<file path="config.mk">
export PLATFORM = asap7
export DESIGN_NAME = mult_issue_ctrl
export DESIGN_NICKNAME = d
export VERILOG_FILES = /design/src/rtl/mult_issue_ctrl.sv
export SDC_FILE = /design/constraint.sdc
export NUM_CORES = 1
export LEC_CHECK = 0
export ABC_AREA = 1
export BUFFER_PORTS_ARGS = -buffer_cell BUFx2_ASAP7_75t_R
export CAP_MARGIN = 20
export CORE_MARGIN = 1
export CORE_UTILIZATION = 51
export CORNER = WC
export CTS_CLUSTER_SIZE = 28
export DETAILED_ROUTE_END_ITERATION = 10
export GPL_ROUTABILITY_DRIVEN = 0
export HOLD_SLACK_MARGIN = 3.0
export PLACE_DENSITY = 0.83
export SLEW_MARGIN = 20
export SYNTH_ARGS = -nofsm -noshare
export SYNTH_HDL_FRONTEND = slang
export SYNTH_SLANG_ARGS = --single-unit
</file>
<file path="constraint.sdc">
# times in ps, capacitances in fF
create_clock -name clk -period 480 [get_ports clk]
set_input_delay 24 -clock clk [delete_from_list [all_inputs] [get_ports clk]]
set_output_delay 24 -clock clk [all_outputs]
set_load 2 [all_outputs]
</file>
<file path="src/rtl/mult_issue_ctrl.sv">
// mult_issue_ctrl: handshake front end for a sequential shift-add multiplier,
// feeding it operand magnitudes and sign-correcting the captured product.
module mult_issue_ctrl #(
  parameter int WIDTH       = 32,
  parameter int MULT_CYCLES = 70
) (
  input  logic                 clk,
  input  logic                 rst,
  input  logic                 in_valid,
  output logic                 in_ready,
  input  logic [WIDTH-1:0]     in_a,
  input  logic [WIDTH-1:0]     in_b,
  input  logic                 in_signed,
  output logic                 out_valid,
  input  logic                 out_ready,
  output logic [2*WIDTH-1:0]   out_result,
  output logic                 out_ovf,
  output logic                 busy,
  output logic                 mult_rst,
  output logic [WIDTH-1:0]     mult_a,
  output logic [WIDTH-1:0]     mult_b,
  input  logic [2*WIDTH-1:0]   mult_res
);
  localparam int CW = $clog2(MULT_CYCLES) + 1;
  typedef enum logic [1:0] {IDLE, START, RUN, DONE} state_t;
  state_t state_q, state_d;
  logic [CW-1:0] cnt_q, cnt_d;
  logic [WIDTH-1:0] mag_a_q, mag_a_d, mag_b_q, mag_b_d;
  logic neg_q, neg_d, sgn_q, sgn_d, ovf_q, ovf_d;
  logic [2*WIDTH-1:0] res_q, res_d, prod;
  logic accept, last, prod_ovf;
  assign in_ready   = (state_q == IDLE) && !rst;
  assign accept     = in_valid && in_ready;
  assign last       = cnt_q == CW'(MULT_CYCLES - 1);
  assign prod       = neg_q ? ~mult_res + 1'b1 : mult_res;
  // Overflow means the upper half is not the extension of the lower half's top bit.
  assign prod_ovf   = sgn_q ? (prod[2*WIDTH-1:WIDTH] != {WIDTH{prod[WIDTH-1]}})
                            : (|prod[2*WIDTH-1:WIDTH]);
  assign out_valid  = state_q == DONE;
  assign busy       = state_q != IDLE;
  assign mult_rst   = rst | (state_q == START);
  assign mult_a     = mag_a_q;
  assign mult_b     = mag_b_q;
  assign out_result = res_q;
  assign out_ovf    = ovf_q;
  always_comb begin
    state_d = state_q;
    cnt_d   = cnt_q;
    mag_a_d = mag_a_q;
    mag_b_d = mag_b_q;
    neg_d   = neg_q;
    sgn_d   = sgn_q;
    res_d   = res_q;
    ovf_d   = ovf_q;
    unique case (state_q)
      IDLE: if (accept) begin
        state_d = START;
        mag_a_d = (in_signed && in_a[WIDTH-1]) ? -in_a : in_a;
        mag_b_d = (in_signed && in_b[WIDTH-1]) ? -in_b : in_b;
        neg_d   = in_signed && (in_a[WIDTH-1] ^ in_b[WIDTH-1]);
        sgn_d   = in_signed;
      end
      START: begin
        state_d = RUN;
        cnt_d   = '0;
      end
      RUN: begin
        cnt_d = cnt_q + CW'(1);
        if (last) begin
          state_d = DONE;
          res_d   = prod;
          ovf_d   = prod_ovf;
        end
      end
      DONE: state_d = out_ready ? IDLE : DONE;
    endcase
  end
  always_ff @(posedge clk) begin
    if (rst) begin
      state_q <= IDLE;
      cnt_q   <= '0;
      mag_a_q <= '0;
      mag_b_q <= '0;
      neg_q   <= 1'b0;
      sgn_q   <= 1'b0;
      res_q   <= '0;
      ovf_q   <= 1'b0;
    end else begin
      state_q <= state_d;
      cnt_q   <= cnt_d;
      mag_a_q <= mag_a_d;
      mag_b_q <= mag_b_d;
      neg_q   <= neg_d;
      sgn_q   <= sgn_d;
      res_q   <= res_d;
      ovf_q   <= ovf_d;
    end
  end
endmodule

</file>
# Word-level counts from Yosys, hierarchy flattened
# Index checks and enable logic that the tools add are counted.
[word_totals]
ff_bits = 141
in_bits = 133
output_inout_bits = 133
elab_cells = 44
[classes]
add_sub_neg = 4
n_eq_ne = 7
mux = 9
bitwise = 3
n_reduce_logical = 13
[ops]
columns = ["operator", "n"]
rows = [
  ["$add A64 B1 Y64 const B", 1],
  ["$mux W32", 2],
  ["$mux W64", 1],
  ["$neg A32 Y32", 2],
  ["$not A64 Y64", 1],
  ["$ne A32 B32 Y1", 1],
  ["$reduce_or A32 Y1", 1],
  ["$pmux W8 S2", 1],
  ["$add A8 B1 Y8 const B", 1],
  ["$eq A8 B7 Y1 const B", 1],
  ["$pmux W2 S4", 1],
  ["$mux W2", 3],
  ["$reduce_and A2 Y1", 3],
  ["$logic_and A1 B1 Y1", 5],
  ["$eq A2 B2 Y1 const B", 2],
  ["$ne A2 B2 Y1 const B", 2],
  ["$reduce_bool A2 Y1", 2],
  ["$eq A2 B1 Y1 const B", 1],
  ["$logic_not A2 Y1", 1],
  ["$logic_not A1 Y1", 1],
  ["$mux W1", 1],
  ["$or A1 B1 Y1", 1],
  ["$xor A1 B1 Y1", 1],
]

# Longest topological paths before layout
# Gate-level depths: netlist of run 1.
[depth]
depth_word = 5
mapped_depth = 16
mapped_depth_nobuf = 16

# Worst setup path after synthesis of run 1
# OpenSTA, ideal clock, no wires.
[synth_timing]
kind = "flip-flop to flip-flop"
from = "register neg_q"
to = "register ovf_q (netlist: out_ovf)"
setup_ps = 29.9
t_arrival_ps = 496.6
t_required_ps = 450.1
slack_ps = -46.5
stages_incl_launch_ff = 14
path_buffers = 2
period_less_slack_ps = 526.5
path_cell_list = "DFFHQNx1 > INVx1 > BUFx6f > BUFx2 > OAI21x1 > NAND3x1 > NAND2x1 > NAND2x1 > NOR2x1 > NAND2x1 > NOR2x1 > AOI21x1 > OAI21x1 > AOI21x1"
[synth_between]
elab_chain_cells = 3
word_cells_on_any_way = 4
cone_classes = "1 x eq/ne; 2 x mux; 1 x reduce/logical"
[synth_lines]
columns = ["item", "line_no", "text"]
rows = [
  ["start, declared", "29", "logic neg_q, neg_d, sgn_q, sgn_d, ovf_q, ovf_d;"],
  ["start signal, assigned", "93", "neg_q <= neg_d;"],
  ["$mux W64 *", "35", "assign prod = neg_q ? ~mult_res + 1'b1 : mult_res;"],
  ["$ne A32 B32 Y1 / $reduce_or A32 Y1 (equally long branches)", "37, 38", ""],
  ["$mux W1 *", "37", "assign prod_ovf = sgn_q ? (prod[2*WIDTH-1:WIDTH] != {WIDTH{prod[WIDTH-1]}})"],
  ["end signal, assigned", "96", "ovf_q <= ovf_d;"],
  ["end, declared", "29", ""],
]
# Every way passes the cells marked *; elsewhere a longest branch is shown, timed or not.
# A chain may end at the register's enable or synchronous reset.

# Final worst setup path of run 1
# Same ends and word-level chain as after synthesis.

==> insert_results.sql, run 1 <==
INSERT INTO impl_metrics (metric_group, metric, value, unit) VALUES
('outcome', 'run_status', 'complete, but fails checks', ''),
('outcome', 'violations', 'setup timing', ''),
('timing', 'finalMaxSlewViolations', '0', ''),
('final_layout', 'net_count_final', '2202', ''),
('clocking', 'cts.sinks', '141', ''),
('routing', 'wl', '4440', 'um'),
('worst_hold_path', 'hold_depth', '6', ''),
('floorplanning', 'std_cell_rows', '65', ''),
('synthesis', 'synth_nets', '1590', ''),
('job', 'max-cap-violations', '0', ''),
('synthesis', 'synth_seq_cells', '141', ''),
('worst_setup_path', 'reg2regPathDepth', '13', ''),
('synthesis', 'most_frequent_cell_after_synthesis', 'INVx1_ASAP7_75t_R', ''),
('synthesis', 'netlist_instances', '1457', ''),
('timing', 'finalWorstSetupSlack', '-30.1', 'ps'),
('routing', 'drt_first_iter_violations', '276', ''),
('timing', 'tightestPinTransition', '198', 'ps'),
('final_layout', 'finalInstanceArea', '215', 'um^2'),
('timing', 'fmax', '1.96', 'GHz'),
('timing', 'final_cycle_share', '1.06', ''),
('floorplanning', 'coreArea', '311', 'um^2'),
('final_layout', 'layout.core_utilization', '0.692', ''),
('global_routing', 'via_count_of_the_first_global_routing_pass', '14000', ''),
('clocking', 'clkSlewWorstSetupHoldPaths', '24', 'ps'),
('routing', 'detailedRoute.firstPassIterationCount', '4', ''),
('timing', 'worst_clock_skew', '7.83', 'ps'),
('synthesis', 'yosys.cell_types.count', '31', ''),
('global_routing', 'grt_use_total', '0.137', ''),
('global_routing', 'largest_net_degree_at_the_start_of_global_routing', '51', ''),
('routing', 'drtAntennaViolNets', '0', ''),
('clocking', 'root_buffer', 'BUFx4_ASAP7_75t_R', ''),
('synthesis', 'most_used_flip_flop_cell_after_synthesis', 'DFFHQNx1_ASAP7_75t_R', ''),
('worst_setup_path', 'startpoint_type', 'register', ''),
('clocking', 'cts_tree', 'done', ''),
('worst_hold_path', 'worstHoldEndpoint', 'state_q[0]$_SDFFE_PP0P_', ''),
('worst_hold_path', 'hold_class', 'in -> reg', ''),
('synthesis', 'asyncSetResetFlopFracSynth', '0', ''),
('timing', 'finalHoldWorstSlack', '6.77', 'ps'),
('placed_design', 'io_buffer_count', '265', ''),
('power_and_ir_drop', 'report.power.total', '0.00108', 'W'),
('power_and_ir_drop', 'leakage', '2790', 'nW'),
('worst_setup_path', 'worstSetupEndpointType', 'register', ''),
('worst_setup_path', 'crit_path_max_fanout', '4', ''),
('clocking', 'h_tree_depth', '4', ''),
('timing', 'hold_viol_final', '0', ''),
('synthesis', 'synth.area.top_cells', 'DFFHQNx1_ASAP7_75t_R 26%, OA21x2_ASAP7_75t_R 11%, NOR2x1_ASAP7_75t_R 10%', ''),
('timing', 'finalWorstPathRequiredPeriod', '510', 'ps'),
('placed_design', 'detailedPlace.worstSlack', '-41.1', 'ps'),
('floorplanning', 'initial_core_util', '0.519', ''),
('global_routing', 'grt_overflow', '0', ''),
('floorplanning', 'die_area', '391', 'um^2'),
('placed_design', 'place_hpwl', '3280', 'um'),
('global_routing', 'grt_first_pass_wirelength', '6870', 'um'),
('power_and_ir_drop', 'ir_worst_vdd', '2310', 'uV'),
('routing', 'post_drt_via_cell_ratio', '6.63', ''),
('floorplanning', 'die-height', '19.8', 'um'),
('power_and_ir_drop', 'power.density_cell_area', '5010', 'nW/um^2'),
('synthesis', 'seq_area_frac_synth', '0.255', ''),
('worst_setup_path', 'reg2reg_to', 'out_ovf$_SDFFE_PP0P_', ''),
('final_layout', 'total_inserted_antenna_cells', '0', ''),
('synthesis', 'synth_commonest_cells', '262 x INVx1_ASAP7_75t_R, 190 x NOR2x1_ASAP7_75t_R, 180 x NAND2x1_ASAP7_75t_R, 171 x OA21x2_ASAP7_75t_R, 141 x DFFHQNx1_ASAP7_75t_R', ''),
('worst_setup_path', 'setup.worst_path.start', 'neg_q$_SDFFE_PP0P_', ''),
('routing', 'post-route-drc-count', '0', ''),
('routing', 'detailroute.via_count', '14700', ''),
('synthesis', 'synth-warning-count', '1', ''),
('floorplanning', 'die-width', '19.8', 'um'),
('worst_setup_path', 'crit_required', '578', 'ps'),
('clocking', 'clockBufferDepth', '2', ''),
('synthesis', 'postSynthAreaPerCell', '0.111', 'um^2'),
('timing', 'timing.final.setup_violations', '1', ''),
('worst_setup_path', 'critical_path_arrival', '608', 'ps');
[sequential cells by signal, summed over array words and instances, names as in the netlist]
name / cells
state_q: 2
mult_b: 32
cnt_q: 8
out_result: 64
neg_q: 1
sgn_q: 1
out_ovf: 1
mult_a: 32
[metal layers]
layer  vias up  share of wire  wire length, um  track usage
M4         171           0.13              598       0.0498
M6           0              0                0            0
M2        7620           0.33             1470        0.285
M7           -              0                0            0
M1        5773              -                -            -
M3        1103           0.50             2230        0.296
M5           0          0.033              148       0.0318
[repair_timing]
item | 4_1_cts | 5_1_grt
hold buffers | 167 | 11
pin swaps | 6 | 0
setup buffers | 5 | 1
endpoints found under the setup margin | 1 | 3
hold endpoints to repair | 93 | 11
resized for setup | 2 | 2
[area by class of cell]
type | count | area, um^2
multi-input cells | 988 | 103
fillers | 1462 | 95.6
repair buffers | 657 | 49.4
flip-flops and latches | 141 | 41.1
inverters | 264 | 11.8
clock buffers | 22 | 4.59
well taps | 130 | 3.79
clock inverters | 10 | 1.09
[logic make-up after synthesis]
logic type / share of synthesized area
flops: 0.255
xor+xnor: 0.104
buf+inv: 0.103
simple gates: 0.285
compound gates: 0.253
[report_power, final]
group | leakage (nW) | total [W] | switching, W | internal [W]
Clock | 110 | 0.000286 | 0.000120 | 0.000166
Sequential | 379 | 0.000365 | 0.0000174 | 0.000347
Combinational | 2300 | 0.000427 | 0.000215 | 0.000210
[worst max-delay path by stage]
| stage | end | depth (start not counted) |
|---|---|---|
| after floorplan | out_ovf$_SDFFE_PP0P_ | 12 |
| after global placement | out_ovf$_SDFFE_PP0P_ | 15 |
| after detailed placement | out_ovf$_SDFFE_PP0P_ | 17 |
| after CTS | out_ovf$_SDFFE_PP0P_ | 13 |
| after global routing | out_ovf$_SDFFE_PP0P_ | 13 |
| final | out_ovf$_SDFFE_PP0P_ | 13 |
[layout by cell type (no fill, tap or decap), types with 17 or more instances in the layout]
cell,synthesis,final
BUFx3_ASAP7_75t_R,0,21
XOR2x2_ASAP7_75t_R,70,70
XNOR2x2_ASAP7_75t_R,35,35
NAND2x1_ASAP7_75t_R,180,180
AOI21x1_ASAP7_75t_R,54,54
AO21x1_ASAP7_75t_R,98,98
AND2x2_ASAP7_75t_R,23,23
DFFHQNx1_ASAP7_75t_R,141,140
AND3x1_ASAP7_75t_R,29,29
NOR2x1_ASAP7_75t_R,190,190
INVx1_ASAP7_75t_R,262,258
BUFx10_ASAP7_75t_R,0,17
BUFx2_ASAP7_75t_R,61,623
OA21x2_ASAP7_75t_R,171,171
OAI21x1_ASAP7_75t_R,60,60
NAND3x1_ASAP7_75t_R,22,22
[worst max-delay path: stages, from the launching register on]
cell and delay [ps]:
DFFHQNx2_ASAP7_75t_R 112, BUFx6f_ASAP7_75t_R 42, AOI21x1_ASAP7_75t_R 30, NOR2x1_ASAP7_75t_R 37
BUFx6f_ASAP7_75t_R 38, AO21x1_ASAP7_75t_R 34, NAND2x1_ASAP7_75t_R 30, NOR2x1_ASAP7_75t_R 24
AND2x4_ASAP7_75t_R 34, NAND2x1_ASAP7_75t_R 18, NOR2x1_ASAP7_75t_R 19, AOI21x1_ASAP7_75t_R 22
OAI21x1_ASAP7_75t_R 20, AOI21x1_ASAP7_75t_R 19
[through the flow]
stage                     setup TNS (ps)  std cells
after floorplan                    -7.67       1457
after CTS                          -24.2       2200
after global routing               -40.9       2212
after global placement             -35.5       1996
after detailed placement           -58.0       1996
final                              -30.1       2212
(Power assumes the default switching activity.)
==> run 2, diff against run 1 <==
--- a/config.mk
+++ b/config.mk
@@ -15,7 +15,7 @@
 export DETAILED_ROUTE_END_ITERATION = 10
 export GPL_ROUTABILITY_DRIVEN = 0
 export HOLD_SLACK_MARGIN = 3.0
-export PLACE_DENSITY = 0.83
+export PLACE_DENSITY = 0.79
 export SLEW_MARGIN = 20
 export SYNTH_ARGS = -nofsm -noshare
 export SYNTH_HDL_FRONTEND = slang
==> run 2 against run 1 <==
Sequential power is essentially flat. The flow still finishes with violations (setup timing). Highest routed layer unchanged. Core utilization grew 0.52 points. Critical path depth grew 1. Via count shrank 0.98%. Die area is the same.
==> insert_results.sql, run 2 (synthesis gave the netlist of run 1 again) <==
INSERT INTO impl_metrics (metric_group, metric, value, unit) VALUES
('worst_setup_path', 'crit_path_max_fanout', '11', ''),
('worst_setup_path', 'timing.setup.critical_path_class', 'reg -> reg', ''),
('routing', 'post-route-drc-count', '0', ''),
('final_layout', 'finalInstanceArea', '217', 'um^2'),
('routing', 'post_drt_wl_per_cell', '2.01', 'um'),
('worst_hold_path', 'worstHoldEndpoint', 'mult_a[2]$_SDFFE_PP0P_', ''),
('timing', 'worst_clock_skew', '8.54', 'ps'),
('worst_setup_path', 'r2r-start', 'neg_q$_SDFFE_PP0P_', ''),
('routing', 'drtAntennaViolNets', '0', ''),
('placed_design', 'place_hpwl', '3270', 'um'),
('routing', 'wl', '4450', 'um'),
('final_layout', 'total_inserted_antenna_cells', '0', ''),
('timing', 'finalMaxSlewViolations', '0', ''),
('global_routing', 'via_count_of_the_first_global_routing_pass', '14100', ''),
('final_layout', 'post_route_cells_drive_above_1_share', '0.497', ''),
('final_layout', 'largest_register_ff_count', '64', ''),
('global_routing', 'grt_overflow', '0', ''),
('floorplanning', 'initial_core_util', '0.519', ''),
('timing', 'tns', '-393', 'ps'),
('timing', 'fmax', '1.94', 'GHz'),
('worst_setup_path', 'crit_required', '581', 'ps'),
('final_layout', 'relative_area_change_from_synthesis_to_final_layout', '34.5', '%'),
('global_routing', 'largest_net_degree_at_the_start_of_global_routing', '62', ''),
('clocking', 'cts.sinks', '141', ''),
('timing', 'finalWorstPathRequiredPeriod', '516', 'ps'),
('final_layout', 'layout.core_utilization', '0.698', ''),
('routing', 'detailroute.via_count', '14500', ''),
('timing', 'hold_viol_final', '0', ''),
('floorplanning', 'coreArea', '311', 'um^2'),
('timing', 'tightestPinTransition', '161', 'ps'),
('floorplanning', 'std_cell_rows', '65', ''),
('clocking', 'h_tree_depth', '4', ''),
('clocking', 'cts_made_buffers', '17', ''),
('final_layout', 'net_count_final', '2202', ''),
('placed_design', 'io_buffer_count', '265', ''),
('placed_design', 'post_dp_cell_area', '196', 'um^2'),
('power_and_ir_drop', 'ir_worst_vdd', '2440', 'uV'),
('timing', 'max_slew_margin', '0.496', ''),
('global_routing', 'grt_use_total', '0.137', ''),
('clocking', 'clk-insertion-delay-late', '126', 'ps'),
('timing', 'rsz0062_at_grt', 'true', ''),
('worst_setup_path', 'reg2reg_to', 'out_ovf$_SDFFE_PP0P_', ''),
('final_layout', 'fillCellCount', '1501', ''),
('outcome', 'run_status', 'complete, but fails checks', ''),
('final_layout', 'register_area', '41.1', 'um^2'),
('worst_setup_path', 'setup.worst_path.start', 'neg_q$_SDFFE_PP0P_', ''),
('worst_hold_path', 'min-delay-start', 'in_a[2]', ''),
('floorplanning', 'pin_count', '266', ''),
('worst_setup_path', 'reg2regPathDepth', '14', ''),
('timing', 'finalWorstSetupSlack', '-35.6', 'ps'),
('worst_setup_path', 'worstSetupEndpointType', 'register', ''),
('outcome', 'violations', 'setup timing', ''),
('final_layout', 'multi_input_gate_area', '104', 'um^2'),
('floorplanning', 'die-height', '19.8', 'um'),
('floorplanning', 'die-width', '19.8', 'um'),
('final_layout', 'layout.cells.most_common', 'BUFx2_ASAP7_75t_R', ''),
('routing', 'post_drt_via_cell_ratio', '6.57', ''),
('power_and_ir_drop', 'power.density_cell_area', '5310', 'nW/um^2'),
('routing', 'detailedRoute.firstPassIterationCount', '4', ''),
('worst_setup_path', 'reg2reg_setup_slack', '-36', 'ps'),
('job', 'max-cap-violations', '0', ''),
('floorplanning', 'die_area', '391', 'um^2'),
('power_and_ir_drop', 'leakage', '2840', 'nW'),
('worst_hold_path', 'hold_depth', '5', ''),
('clocking', 'clockBufferDepth', '2', ''),
('clocking', 'cts_tree', 'done', ''),
('worst_hold_path', 'hold_class', 'in -> reg', ''),
('routing', 'drt_first_iter_violations', '225', ''),
('timing', 'timing.final.setup_violations', '29', ''),
('worst_setup_path', 'critical_path_arrival', '617', 'ps'),
('clocking', 'clkSlewWorstSetupHoldPaths', '27', 'ps'),
('final_layout', 'layout.cells.most_common_list', '617 x BUFx2_ASAP7_75t_R, 258 x INVx1_ASAP7_75t_R, 189 x NOR2x1_ASAP7_75t_R, 179 x NAND2x1_ASAP7_75t_R, 171 x OA21x2_ASAP7_75t_R', ''),
('global_routing', 'grt_first_pass_wirelength', '6900', 'um'),
('timing', 'final_cycle_share', '1.07', ''),
('worst_setup_path', 'startpoint_type', 'register', ''),
('clocking', 'root_buffer', 'BUFx4_ASAP7_75t_R', '');
==> run 2: changes by cell type in the layout (fill, tap and decap cells not counted), sizes merged <==
cell,delta
CKINVDC,-1
INV,-4
BUF,+5
==> run 2: layout make-up <==
type / count / share of cell area
Multi-Input combinational cell: 988 / 0.478
Sequential cell: 141 / 0.190
Inverter: 264 / 0.0544
Timing Repair Buffer: 657 / 0.228
Tap cell: 130 / 0.0175
Clock inverter: 5 / 0.00222
Clock buffer: 27 / 0.0304
==> run 2: critical path: stages (launching register included) <==
cell and delay, ps:
DFFHQNx2_ASAP7_75t_R 103, INVx5_ASAP7_75t_R 32, BUFx6f_ASAP7_75t_R 43, OAI21x1_ASAP7_75t_R 28
BUFx6f_ASAP7_75t_R 39, NAND3x1_ASAP7_75t_R 14, NAND2x1_ASAP7_75t_R 38, INVx1_ASAP7_75t_R 24
NAND2x1_ASAP7_75t_R 27, NOR2x2_ASAP7_75t_R 28, NAND2x1_ASAP7_75t_R 25, NOR2x1_ASAP7_75t_R 22
AOI21x1_ASAP7_75t_R 22, OAI21x1_ASAP7_75t_R 22, AOI21x1_ASAP7_75t_R 19
==> run 2: worst max path at each step <==
stage	end	cells after the start
2_1_floorplan	out_ovf$_SDFFE_PP0P_	12
3_3_place_gp	out_ovf$_SDFFE_PP0P_	15
3_5_place_dp	out_ovf$_SDFFE_PP0P_	16
4_1_cts	out_ovf$_SDFFE_PP0P_	12
5_1_grt	out_ovf$_SDFFE_PP0P_	14
6_report	out_ovf$_SDFFE_PP0P_	14
==> run 2: timing repair <==
action / CTS / global route
hold endpoints to repair: 94 / 13
setup buffers: 3 / 1
setup endpoints to repair: 1 / 31
gates resized for setup: 4 / 5
hold buffers: 167 / 13
gates cloned: 0 / 0
==> run 2: through the flow <==
stage / hold slack [ps] / std cells / setup WS, ps / power, W
floorplan: 36.7 / 1457 / -7.67 / 0.000645
global placement: 70.0 / 1996 / -37.6 / 0.000765
detailed placement: 69.7 / 1996 / -45.1 / 0.000768
CTS: 3.01 / 2198 / -29.1 / 0.00114
global route: 3.18 / 2212 / -45.0 / 0.00118
finish: 8.65 / 2212 / -35.6 / 0.00115
==> run 2: routing by layer <==
| layer | global-route usage | vias up | routed length [um] |
|---|---|---|---|
| M7 | 0 | - | 0 |
| M6 | 0 | 0 | 0 |
| M5 | 0.0355 | 0 | 160 |
| M4 | 0.0470 | 155 | 578 |
| M3 | 0.295 | 990 | 2220 |
| M2 | 0.288 | 7605 | 1490 |
| M1 | - | 5773 | - |
==> run 2: where the power goes <==
| group | switching, W | internal, W | leakage, nW | total (W) |
|---|---|---|---|---|
| clock | 0.000123 | 0.000236 | 148 | 0.000358 |
| combinational | 0.000215 | 0.000210 | 2310 | 0.000428 |
| sequential | 0.0000173 | 0.000347 | 379 | 0.000365 |
| total | 0.000355 | 0.000793 | 2840 | 0.00115 |
==> run 3, diff against run 2 <==
--- a/config.mk
+++ b/config.mk
@@ -11,6 +11,7 @@
 export CORE_MARGIN = 1
 export CORE_UTILIZATION = 51
 export CORNER = WC
+export CTS_BUF_LIST = BUFx8_ASAP7_75t_R BUFx16f_ASAP7_75t_R
 export CTS_CLUSTER_SIZE = 28
 export DETAILED_ROUTE_END_ITERATION = 10
 export GPL_ROUTABILITY_DRIVEN = 0
==> constraint.sdc (replaced) <==
# times in ps, capacitances in fF
create_clock -name clk -period 480 [get_ports clk]
set_input_delay 96 -clock clk [delete_from_list [all_inputs] [get_ports clk]]
set_output_delay 96 -clock clk [all_outputs]
set_load 2 [all_outputs]
==> run 3 against run 2 <==
The flow still finishes with violations (setup timing). Fmax rose by 0.51%. Combinational power fell by 4.9%. Final area fell by 4.4%. Wire length fell by 8.2%. Via count fell by 6.7%. Critical path depth fell by 1. Die area did not move. Cell count fell by 6.6%. Critical endpoint unchanged.
==> insert_results.sql, run 3 (synthesis gave the netlist of run 1 again) <==
INSERT INTO impl_metrics (metric_group, metric, value, unit) VALUES
('outcome', 'run_status', 'complete, but fails checks', ''),
('outcome', 'violations', 'setup timing', ''),
('timing', 'hold_viol_final', '0', ''),
('power_and_ir_drop', 'power.combinational.fraction', '0.356', ''),
('power_and_ir_drop', 'power.switching', '0.000356', 'W'),
('final_layout', 'layout.cells.most_common_list', '471 x BUFx2_ASAP7_75t_R, 256 x INVx1_ASAP7_75t_R, 188 x NOR2x1_ASAP7_75t_R, 174 x NAND2x1_ASAP7_75t_R, 171 x OA21x2_ASAP7_75t_R', ''),
('timing', 'finalMaxSlewViolations', '0', ''),
('final_layout', 'post_route_cells_drive_above_1_share', '0.464', ''),
('worst_setup_path', 'startpoint_type', 'register', ''),
('floorplanning', 'die_area', '391', 'um^2'),
('timing', 'finalHoldWorstSlack', '12.7', 'ps'),
('worst_setup_path', 'critPathSlowestCell', 'DFFHQNx2_ASAP7_75t_R', ''),
('placed_design', 'io_buffer_count', '265', ''),
('job', 'max-cap-violations', '0', ''),
('clocking', 'h_tree_depth', '4', ''),
('final_layout', 'largest_register_ff_count', '64', ''),
('worst_setup_path', 'critical_path_arrival', '601', 'ps'),
('placed_design', 'post-place-cells', '2022', ''),
('clocking', 'postCtsHoldBufs', '0', ''),
('floorplanning', 'die-width', '19.8', 'um'),
('routing', 'detailedRoute.firstPassIterationCount', '4', ''),
('clocking', 'clkSlewWorstSetupHoldPaths', '19', 'ps'),
('placed_design', 'post_dp_cell_area', '198', 'um^2'),
('clocking', 'cts_tree', 'done', ''),
('timing', 'final_cycle_share', '1.07', ''),
('final_layout', 'multi_input_gate_area', '104', 'um^2'),
('routing', 'post-route-drc-count', '0', ''),
('clocking', 'clockBufferDepth', '2', ''),
('worst_setup_path', 'cp_cell_sequence', 'INVx5 -> BUFx3 -> BUFx2 -> NAND2x1 -> NAND2x1 -> XOR2x2 -> NOR2x1 -> AND2x2 -> NAND2x1 -> NOR2x1 -> AOI21x1 -> OAI21x1 -> AOI21x1', ''),
('floorplanning', 'die-height', '19.8', 'um'),
('power_and_ir_drop', 'share_of_total_power_in_sequential_cells', '0.319', ''),
('power_and_ir_drop', 'cell_internal_pwr', '0.000784', 'W'),
('worst_setup_path', 'worst_path_most_repeated_cell', 'NAND2x1_ASAP7_75t_R', ''),
('worst_setup_path', 'critical_path.max_stage_delay', '107', 'ps'),
('routing', 'post_drt_via_cell_ratio', '6.55', ''),
('clocking', 'cts_made_buffers', '17', ''),
('global_routing', 'largest_net_degree_at_the_start_of_global_routing', '42', ''),
('routing', 'wl', '4080', 'um'),
('routing', 'detailroute.via_count', '13500', ''),
('worst_setup_path', 'crit_required', '568', 'ps'),
('clocking', 'root_buffer', 'BUFx8_ASAP7_75t_R', ''),
('power_and_ir_drop', 'switching_share', '0.312', ''),
('timing', 'worst_clock_skew', '10.2', 'ps'),
('clocking', 'cts.sinks', '141', ''),
('final_layout', 'final_cell_count_no_fill', '2067', ''),
('timing', 'rsz0062_at_grt', 'true', ''),
('final_layout', 'relative_area_change_from_synthesis_to_final_layout', '28.6', '%'),
('global_routing', 'via_count_of_the_first_global_routing_pass', '13200', ''),
('power_and_ir_drop', 'clock_power_share', '0.324', ''),
('routing', 'post_drt_wl_per_cell', '1.97', 'um'),
('timing', 'finalWorstPathRequiredPeriod', '513', 'ps'),
('global_routing', 'grt_use_total', '0.127', ''),
('worst_hold_path', 'hold_class', 'in -> reg', ''),
('final_layout', 'fillCellCount', '1649', ''),
('floorplanning', 'std_cell_rows', '65', ''),
('timing', 'max_slew_margin', '0.590', ''),
('timing', 'tightestPinTransition', '131', 'ps'),
('final_layout', 'layout.cells.most_common', 'BUFx2_ASAP7_75t_R', ''),
('worst_setup_path', 'timing.setup.critical_path_class', 'reg -> reg', ''),
('timing', 'finalWorstSetupSlack', '-33.0', 'ps'),
('final_layout', 'net_count_final', '2057', ''),
('floorplanning', 'coreArea', '311', 'um^2'),
('final_layout', 'register_area', '41.1', 'um^2'),
('worst_setup_path', 'worst-path-buf-inv', '3', ''),
('global_routing', 'grt_first_pass_wirelength', '6380', 'um'),
('routing', 'drt_first_iter_violations', '158', ''),
('power_and_ir_drop', 'ir_worst_vdd', '2720', 'uV'),
('final_layout', 'finalInstanceArea', '207', 'um^2'),
('worst_setup_path', 'reg2reg_setup_slack', '-33', 'ps'),
('clocking', 'clk-insertion-delay-late', '116', 'ps'),
('power_and_ir_drop', 'leakage', '2710', 'nW'),
('timing', 'timing.final.setup_violations', '1', ''),
('worst_setup_path', 'crit_path_max_fanout', '6', ''),
('worst_setup_path', 'worstSetupEndpointType', 'register', ''),
('timing', 'fmax', '1.95', 'GHz'),
('power_and_ir_drop', 'report.power.total', '0.00114', 'W'),
('floorplanning', 'initial_core_util', '0.519', ''),
('global_routing', 'grt_overflow', '0', ''),
('final_layout', 'layout.core_utilization', '0.667', ''),
('floorplanning', 'pin_count', '266', ''),
('final_layout', 'total_inserted_antenna_cells', '0', ''),
('power_and_ir_drop', 'power.density_cell_area', '5510', 'nW/um^2'),
('worst_setup_path', 'critical_path.top_delay_family', 'simple AND/OR/NAND/NOR gates', ''),
('routing', 'drtAntennaViolNets', '0', ''),
('placed_design', 'place_hpwl', '3340', 'um');
[run 3: worst paths after layout]
path / startpoint / endpoint / cells after the start
worst max register to register: neg_q$_SDFFE_PP0P_ / out_ovf$_SDFFE_PP0P_ / 13
worst min-delay path: rst / sgn_q$_SDFFE_PP0P_ / 2
worst max-delay path: neg_q$_SDFFE_PP0P_ / out_ovf$_SDFFE_PP0P_ / 13
worst min register to register: out_result[57]$_SDFFE_PP0P_ / out_result[57]$_SDFFE_PP0P_ / 2
[run 3: what timing repair did]
action / in CTS / in global routing
gates resized for setup: 8 / 2
setup buffers: 4 / 8
endpoints found under the setup margin: 2 / 26
gates cloned: 0 / 1
pin swaps: 1 / 1
[run 3: stage by stage]
step / setup TNS, ps / setup slack (ps)
floorplan: -408 / -47.4
finish: -33.0 / -33.0
global placement: -1496 / -113
detailed placement: -1674 / -118
global route: -44.6 / -44.2
CTS: -23.7 / -23.7
[run 3: per-layer routing]
layer | vias to the layer above | share of wire | track usage | routed length [um]
M6 | 0 | 0 | 0 | 0
M3 | 839 | 0.49 | 0.266 | 1990
M5 | 0 | 0.038 | 0.0362 | 153
M4 | 153 | 0.12 | 0.0464 | 509
M2 | 7070 | 0.35 | 0.271 | 1430
M7 | - | 0 | 0 | 0
M1 | 5483 | - | - | -
[run 3: area by class of cell]
class	count	area share
clock inverters	10	0.00507
repair inverters	1	0.000352
clock buffers	22	0.0319
multi-input cells	988	0.502
inverters	264	0.0570
repair buffers	511	0.187
well taps	130	0.0183
flip-flops and latches	141	0.198
[run 3: power groups by stage]
stage,clock (W),sequential (W),combinational [W]
3_5_place_dp,0,0.000373,0.000399
6_report,0.000371,0.000365,0.000407
3_3_place_gp,0,0.000373,0.000396
5_1_grt,0.000385,0.000366,0.000426
2_1_floorplan,0,0.000371,0.000273
4_1_cts,0.000375,0.000365,0.000405
